### config.mk
export PLATFORM = ihp-sg13g2
export DESIGN_NAME = icache_dm
export DESIGN_NICKNAME = d
export VERILOG_FILES = /design/src/rtl/icache_dm_pkg.sv /design/src/rtl/icache_refill_fsm.sv /design/src/rtl/icache_dm.sv
export SDC_FILE = /design/constraint.sdc
export NUM_CORES = 2
export LEC_CHECK = 0
export ABC_AREA = 1
export BUFFER_PORTS_ARGS = -buffer_cell sg13g2_buf_2
export CORE_ASPECT_RATIO = 1.25
export CORE_MARGIN = 20
export CORE_UTILIZATION = 40
export CTS_BUF_LIST = sg13g2_buf_16
export CTS_CLUSTER_DIAMETER = 40
export DETAILED_ROUTE_END_ITERATION = 16
export PLACE_DENSITY = 0.55
export SYNTH_ARGS = -nofsm -noshare
export SYNTH_HDL_FRONTEND = slang
export SYNTH_SLANG_ARGS = --single-unit
export TNS_END_PERCENT = 5
### constraint.sdc
create_clock -name clock -period 2.7 [get_ports clock]
set_clock_uncertainty 0.1 [all_clocks]
set_input_delay 0.405 -clock clock [delete_from_list [all_inputs] [get_ports clock]]
set_output_delay 0.405 -clock clock [all_outputs]
set_load 0.01 [all_outputs]
### src/rtl/icache_dm_pkg.sv
// icache_dm_pkg: shared state encoding and address-split constants for the direct-mapped I-cache.
package icache_dm_pkg;
  typedef enum logic [1:0] {IDLE = 2'd0, REFILL = 2'd1, DRAIN = 2'd2} state_e;
  localparam int BYTE_OFF_W = 2;
endpackage

### src/rtl/icache_refill_fsm.sv
// icache_refill_fsm: miss detection, line refill over req/ack and drain after a mid-refill flush.
module icache_refill_fsm
  import icache_dm_pkg::*;
#(
  parameter int LINES = 16,
  parameter int WORDS_PER_LINE = 4,
  parameter int ADDR_W = 32,
  localparam int OFF_W = $clog2(WORDS_PER_LINE),
  localparam int IDX_W = $clog2(LINES),
  localparam int TAG_W = ADDR_W - IDX_W - OFF_W - BYTE_OFF_W
) (
  input  logic              clock,
  input  logic              reset,
  input  logic              cpu_req_i,
  input  logic              hit_i,
  input  logic              flush_i,
  input  logic [TAG_W-1:0]  cpu_tag_i,
  input  logic [IDX_W-1:0]  cpu_idx_i,
  input  logic              mem_ack_i,
  output state_e            state_o,
  output logic              mem_req_o,
  output logic [ADDR_W-1:0] mem_addr_o,
  output logic [TAG_W-1:0]  miss_tag_o,
  output logic [IDX_W-1:0]  miss_idx_o,
  output logic [OFF_W-1:0]  cnt_o,
  output logic              miss_start_o,
  output logic              word_we_o,
  output logic              line_done_o
);
  state_e             state_q, state_d;
  logic [OFF_W-1:0]   cnt_q, cnt_d;
  logic [TAG_W-1:0]   miss_tag_q, miss_tag_d;
  logic [IDX_W-1:0]   miss_idx_q, miss_idx_d;
  logic               last;

  assign last = cnt_q == OFF_W'(WORDS_PER_LINE - 1);

  always_comb begin
    state_d      = state_q;
    cnt_d        = cnt_q;
    miss_tag_d   = miss_tag_q;
    miss_idx_d   = miss_idx_q;
    miss_start_o = state_q == IDLE && cpu_req_i && !hit_i && !flush_i;
    word_we_o    = state_q == REFILL && mem_ack_i;
    line_done_o  = word_we_o && last && !flush_i;
    if (miss_start_o) begin
      state_d    = REFILL;
      cnt_d      = '0;
      miss_tag_d = cpu_tag_i;
      miss_idx_d = cpu_idx_i;
    end else if (state_q == REFILL) begin
      // an ack completes the outstanding word, so a flush with it needs no drain
      if (mem_ack_i) begin
        state_d = (last || flush_i) ? IDLE : REFILL;
        cnt_d   = cnt_q + 1'b1;
      end else if (flush_i) begin
        state_d = DRAIN;
      end
    end else if (state_q == DRAIN && mem_ack_i) begin
      state_d = IDLE;
    end
  end

  always_ff @(posedge clock) begin
    if (!reset) begin
      state_q    <= IDLE;
      cnt_q      <= '0;
      miss_tag_q <= '0;
      miss_idx_q <= '0;
    end else begin
      state_q    <= state_d;
      cnt_q      <= cnt_d;
      miss_tag_q <= miss_tag_d;
      miss_idx_q <= miss_idx_d;
    end
  end

  assign state_o    = state_q;
  assign mem_req_o  = state_q != IDLE;
  assign mem_addr_o = {miss_tag_q, miss_idx_q, cnt_q, 2'b00};
  assign miss_tag_o = miss_tag_q;
  assign miss_idx_o = miss_idx_q;
  assign cnt_o      = cnt_q;
endmodule

### src/rtl/icache_dm.sv
// icache_dm: direct-mapped read-only instruction cache; combinational hit path, stall during refill.
module icache_dm
  import icache_dm_pkg::*;
#(
  parameter int LINES = 16,
  parameter int WORDS_PER_LINE = 4,
  parameter int ADDR_W = 32
) (
  input  logic              clock,
  input  logic              reset,
  input  logic              cpu_req,
  input  logic [ADDR_W-1:0] cpu_addr,
  output logic [31:0]       cpu_instr,
  output logic              cpu_stall,
  input  logic              flush,
  output logic              mem_req,
  output logic [ADDR_W-1:0] mem_addr,
  input  logic              mem_ack,
  input  logic [31:0]       mem_rdata
);
  localparam int OFF_W = $clog2(WORDS_PER_LINE);
  localparam int IDX_W = $clog2(LINES);
  localparam int TAG_W = ADDR_W - IDX_W - OFF_W - BYTE_OFF_W;

  logic [TAG_W-1:0] tag_q [LINES];
  logic [31:0]      data_q [LINES][WORDS_PER_LINE];
  logic [LINES-1:0] valid_q, valid_d;
  logic [TAG_W-1:0] cpu_tag, miss_tag;
  logic [IDX_W-1:0] cpu_idx, miss_idx;
  logic [OFF_W-1:0] cpu_off, cnt;
  logic             hit, miss_start, word_we, line_done, unused_ok;
  state_e           state;

  assign cpu_tag   = cpu_addr[ADDR_W-1 -: TAG_W];
  assign cpu_idx   = cpu_addr[BYTE_OFF_W+OFF_W +: IDX_W];
  assign cpu_off   = cpu_addr[BYTE_OFF_W +: OFF_W];
  assign unused_ok = ^cpu_addr[BYTE_OFF_W-1:0];
  assign hit       = valid_q[cpu_idx] && tag_q[cpu_idx] == cpu_tag;
  assign cpu_instr = data_q[cpu_idx][cpu_off];
  assign cpu_stall = reset && cpu_req && (state != IDLE || !hit);

  icache_refill_fsm #(
    .LINES(LINES),
    .WORDS_PER_LINE(WORDS_PER_LINE),
    .ADDR_W(ADDR_W)
  ) u_fsm (
    .clock       (clock),
    .reset       (reset),
    .cpu_req_i   (cpu_req),
    .hit_i       (hit),
    .flush_i     (flush),
    .cpu_tag_i   (cpu_tag),
    .cpu_idx_i   (cpu_idx),
    .mem_ack_i   (mem_ack),
    .state_o     (state),
    .mem_req_o   (mem_req),
    .mem_addr_o  (mem_addr),
    .miss_tag_o  (miss_tag),
    .miss_idx_o  (miss_idx),
    .cnt_o       (cnt),
    .miss_start_o(miss_start),
    .word_we_o   (word_we),
    .line_done_o (line_done)
  );

  // the refilling line stays invalid until its last word lands; flush overrides everything
  always_comb begin
    valid_d = valid_q;
    if (miss_start) valid_d[cpu_idx] = 1'b0;
    if (line_done) valid_d[miss_idx] = 1'b1;
    if (flush) valid_d = '0;
  end

  always_ff @(posedge clock) begin
    if (!reset) valid_q <= '0;
    else valid_q <= valid_d;
  end

  always_ff @(posedge clock) begin
    if (word_we) data_q[miss_idx][cnt] <= mem_rdata;
    if (line_done) tag_q[miss_idx] <= miss_tag;
  end
endmodule

After elaboration in Yosys (flattened, before gate mapping)
Memory sizes are Yosys's and may differ from the RTL's.
Index checks and enable logic that the tools add are counted.
Storage, ports and cells
  register bits: 48
  bits in writable memories: 2432
  input port bits: 69
  output and inout bits: 66
  word-level logic and storage cells: 77
  memories: 2
Cells by class
  add/subtract/negate cells: 1
  magnitude comparators: 7
  equality and inequality tests: 6
  mux-type cells: 23
  bitwise gates (word level): 6
  reduce and logical (&&, ||, !) cells: 26
Memory list
  data_q: words 16, width 128, rd ports 1, clocked after Yosys merged registers in 0, write ports 1, line icache_dm.sv:26  | logic [31:0] data_q [LINES][WORDS_PER_LINE];
  tag_q: words 16, width 24, rd ports 1, clocked after Yosys merged registers in 0, write ports 1, line icache_dm.sv:25  | logic [TAG_W-1:0] tag_q [LINES];
Operator list (count)
  $mux 128: 1
  $mux 32: 3
  $bmux 32 s2: 1
  $demux 32 s2: 1
  $mux 16: 2
  $eq 24x24->1: 1
  $and 16x16->16: 1
  $not 16->16: 1
  $or 16x16->16: 1
  $logic_and 1x1->1: 13
  $lt 4x5->1 const B: 2
  $demux 1 s4: 2
  $ge 4x1->1 const B: 2
  $mux 1: 8
  $mux 2: 4
  $ge 3x3->1 const B: 2
  $not 2->3: 2
  $reduce_and 2->1: 3
  $bmux 1 s4: 1
  $eq 2x2->1 const B: 2
  $ne 4x4->1 const B: 1
  $reduce_bool 2->1: 2
  $reduce_or 2->1: 2
  $lt 3x1->1 const B: 1
  other kinds (8): 10

Logic depth before layout (Yosys ltp)
  depth in word-level cells: 9
  gate-level depth with buffers: 26
  depth with buffers taken out: 19

Hierarchy
A second synthesis with hierarchy kept.
Unflattened totals
  cells, all modules: 11832
  area, all modules: 205178.7 sq um
By module, submodules not included
  icache_dm: times used 1, cells each 11639, area each 202128.7 sq um, sequential area each 119924.6 sq um
  icache_refill_fsm: times used 1, cells each 193, area each 3050.0 sq um, sequential area each 1567.6 sq um

Worst setup path before layout
Ideal clock, no wire load.
  path kind: input port to output port
  start: in cpu_addr[4]
  end: out cpu_stall
  arrival: 1748 ps
  data required time: 2195 ps
  slack: 447 ps
  cell stages on the path: 22
  path buffers: 7
  cell sequence: buf_16 > buf_16 > nor2_2 > buf_8 > buf_16 > buf_16 > nand2_2 > nand2_1 > nor2_1 > nor2_2 > nor2_1 > nand2_1 > xnor2_1 > nand2_2 > nor2_2 > nand2_2 > nor2_2 > nand2_2 > buf_8 > buf_4 > nor2_1 > nor3_1
Between the ends
  word-level cells in the longest chain between the ends: 6
  elaborated cells on any way between the ends: 8
  those cells by class: eq/ne (1); mux (2); reduce/logical (4); memory (1)
Ends and longest elaborated chain
  start, declared: line icache_dm.sv:12  | input logic [ADDR_W-1:0] cpu_addr,
  $mem_v2 16x24 or $bmux 1 s4 (tied branches)
  $eq 24x24->1 or $mux 1 (tied branches): line icache_dm.sv:38  | assign hit = valid_q[cpu_idx] && tag_q[cpu_idx] == cpu_tag;
  $logic_and 1x1->1 (*): line icache_dm.sv:38
  $logic_not 1->1 (*): line icache_dm.sv:40  | assign cpu_stall = reset && cpu_req && (state != IDLE || !hit);
  $logic_or 1x1->1 (*): line icache_dm.sv:40
  $logic_and 1x1->1 (*): line icache_dm.sv:40
  end, declared: line icache_dm.sv:14  | output logic cpu_stall,
Mark *: on every way between the ends. The rest lies on a longest branch, timed or not. The select of a mux whose other input is x is not followed.

Worst setup path after layout
  start: in cpu_addr[4]
  end: out cpu_instr[9]
Between the ends
  word-level cells in the longest chain between the ends: 4
Ends and longest elaborated chain
  $mem_v2 16x128
  $bmux 32 s2: line icache_dm.sv:39  | assign cpu_instr = data_q[cpu_idx][cpu_off];
  $mux 32 (not written as such) (2 in a row): line icache_dm.sv:39
  end, declared: line icache_dm.sv:13  | output logic [31:0] cpu_instr,
No other way between the ends. The select of a mux whose other input is x is not followed.

==> flow_metrics.tcl <==
set metrics [dict create \
    cts_root_buffer "buf_16" \
    power.share.clock_pct 48.5 \
    fin_crit_ns 2.851 \
    fin_util_pct 54.12 \
    core_area_um2 506400 \
    cellPowerDensity_nw_per_um2 391.4 \
    grt_start_max_net_pins 17 \
    violations "max-fanout violations, negative setup slack" \
    required_ns 2.19 \
    routed_wirelength_mm 565.2 \
    cp_top_family "buffers and inverters" \
    period_share_pct 105.6 \
    nWellTaps 0 \
    crit_fanout 8 \
    rows 210 \
    final-setup-viol-count 19 \
    synth_ff_type "dfrbpq_1" \
    ys_ff_latch 2480 \
    grt_pass1_wl_mm 807.0 \
    slew_headroom_pct 72.60 \
    final_layout_size_suffix_gt1_share_pct 15.72 \
    pin_count 135 \
    clk_latency_ns 0.51 \
    clkSinkCount 2480 \
    first_global_vias 99190 \
    grt.total_usage_pct 12.32 \
    p_leak_nw 16480 \
    maxCapViolCount 0 \
    yosysWarnings 1 \
    ant_nets 0 \
    final_area_um2 274100 \
    rsz0062_at_grt "yes" \
    path_cells "buf_16 > buf_8 > nor2_2 > buf_16 > buf_4 > buf_2 > buf_8 > buf_4 > a22oi_1 > a21oi_2 > nand2b_1 > nor4_1 > buf_2 > nand3b_1 > o21ai_1 > buf_8 > buf_2" \
    vias 100300 \
    chipHeight_um 837.7 \
    p_int_mw 88.95 \
    drc 0 \
    syn-cell-area_um2 203600 \
    p_sw_mw 18.30 \
    hold_path_class "reg2reg" \
    vias_per_cell 6.049 \
    status "finished, violations left" \
    synth_top_area_cell "dfrbpq_1" \
    fmax_mhz 350.7 \
    nets 16300 \
    antenna_found_initial 21 \
    seqPwrFrac_pct 47.8 \
    syn_area_per_cell_um2 17.28 \
    worstPathArrival_ns 2.35 \
    setup_ws_ns -0.1514 \
    start_util_pct 40.21 \
    cts_tree "built" \
    yosysUniqueCellTypes 37 \
    end_kind "primary output" \
    cts.reportedPaths.clkPinSlew_ns 0.02 \
    setup-tns-final_ns -1.137 \
    die_x_um 678.1 \
    ys_seq_area_share_pct 59.68 \
    drt_iter0_markers 6365 \
    cts_made_buffers 615 \
    synth_common_cells "3,074 x nand2_1, 2,485 x o21ai_1, 2,480 x dfrbpq_1, 1,141 x a22oi_1, 674 x buf_1" \
    whs_ns 0.1845 \
    gp_congestion 0.5074 \
    area.growth.synth_to_final_pct 34.60 \
    hpwlAfterDp_mm 431.2 \
    total_power_mw 107.3 \
    p_comb_share_pct 3.7 \
    worst-setup-path-type "in2out" \
    synth.most_common_cell "nand2_1" \
    synth_top_area_share_pct 59.68 \
    drv_slew 0 \
    syn_inst 11780 \
    synth_area_leaders "dfrbpq_1 60%, o21ai_1 11%, nand2_1 11%" \
    hold_violations 0 \
    overflow 0 \
    switching_share_pct 17.06 \
    placed_area_um2 238400 \
    critPathLaunchType "primary input" \
    cp_slowest_cell "o21ai_1" \
    path_buf_inv 10 \
    routedWlPerCell_um 34.08 \
    die_area_um2 568100 \
    port_buffers 130 \
    worstMarginPinSlew_ns 0.6871 \
    slowest_delay_ns 0.22 \
    h-tree-depth 7 \
    drv_fanout 10 \
    vdd_ir_drop_max_mv 14.66 \
    cts_buffer_depth 4 \
    firstDrtPassIters 5 \
]
## flip-flops by register name (all words and copies together) (netlist names)
register          cells
data_q             2048
tag_q               384
u_fsm.miss_tag_o     24
valid_q              16
u_fsm.miss_idx_o      4
u_fsm.cnt_o           2
u_fsm.state_o         2
## logic make-up (layout without fill, tap and decap cells)
kind of cell	count (synthesis)	count (layout)	share of synthesized area (%)
DFF	2480	2480	59.68
buffers and inverters	1349	3661	5.995
and+or+nand+nor	3974	3974	15.37
other	2	2491	0.007130
xor gates and xnor gates	5	5	0.03565
AOI/OAI and AO/OA	3973	3973	18.91
## cell type report
cell class	count	area [µm²]
diodes	9	48.99
flip-flops and latches	2480	121500
inverters	112	682.2
clock inverters	288	2277
fillers	27500	232300
multi-input cells	7952	70170
tie cells	2482	18010
repair buffers	2590	30930
clock buffers	671	30440
## final timing paths
path / cells past startpoint / to / from / slack (ns)
setup / recovery: 17 / cpu_instr[9] / cpu_addr[4] / -0.15
hold / removal: 2 / data_q[14][114]$_DFFE_PP_ / data_q[14][114]$_DFFE_PP_ / 0.18
setup reg to reg: 7 / tag_q[6][3]$_DFFE_PP_ / u_fsm.miss_idx_o[1]$_SDFFE_PN0P_ / 0.44
hold reg to reg: 2 / data_q[14][114]$_DFFE_PP_ / data_q[14][114]$_DFFE_PP_ / 0.18
## power groups by stage
stage / registers [mW] / clock network (mW) / logic [mW]
after CTS: 51.3 / 52.0 / 3.88
after global routing: 51.3 / 53.6 / 4.37
after global placement: 51.6 / 0 / 3.67
after floorplan: 51.5 / 0 / 1.87
final: 51.3 / 52.0 / 3.99
after detailed placement: 51.6 / 0 / 3.71
## what timing repair did
item | CTS | global route
cloned | 0 | 0
hold buffers | 31 | 0
pin swaps | 48 | 39
setup endpoints to repair | 33 | 34
resized for setup | 149 | 48
setup buffers | 53 | 8
endpoints found under the hold margin | 34 | 0
## stage by stage
step           std cells  setup WS (ns)
6_report           16580        -0.1514
3_5_place_dp       15530        -0.5664
2_1_floorplan      14260         0.4467
3_3_place_gp       15530        -0.5887
5_1_grt            16580        -0.2612
4_1_cts            16570        -0.1807
## worst register-to-register path, stage delays in order, from the launching register on
cell,delay [ns]
dfrbpq_1,0.29
buf_1,0.18
nand2b_1,0.14
nor3_1,0.27
nand3_1,0.66
buf_8,0.26
buf_1,0.12
o21ai_1,0.11
## placed cells by master, fill, tap and decap left out, drive strengths merged, types with 51 or more instances in the layout
cell       n
inv      400
nor2     350
a21oi    237
nand3    173
nand2   3241
buf     3230
o21ai   2485
dfrbpq  2480
nor3      51
tiehi   2480
a21o     104
nand2b    52
a22oi   1141
## layer usage
layer / track usage, % / wire length, µm
Metal2: 30.34 / 294300
Metal3: 19.50 / 245500
Metal4: 0.4165 / 24920
Metal5: 0.009396 / 520
Note: power is estimated with default switching activity, not from simulation.
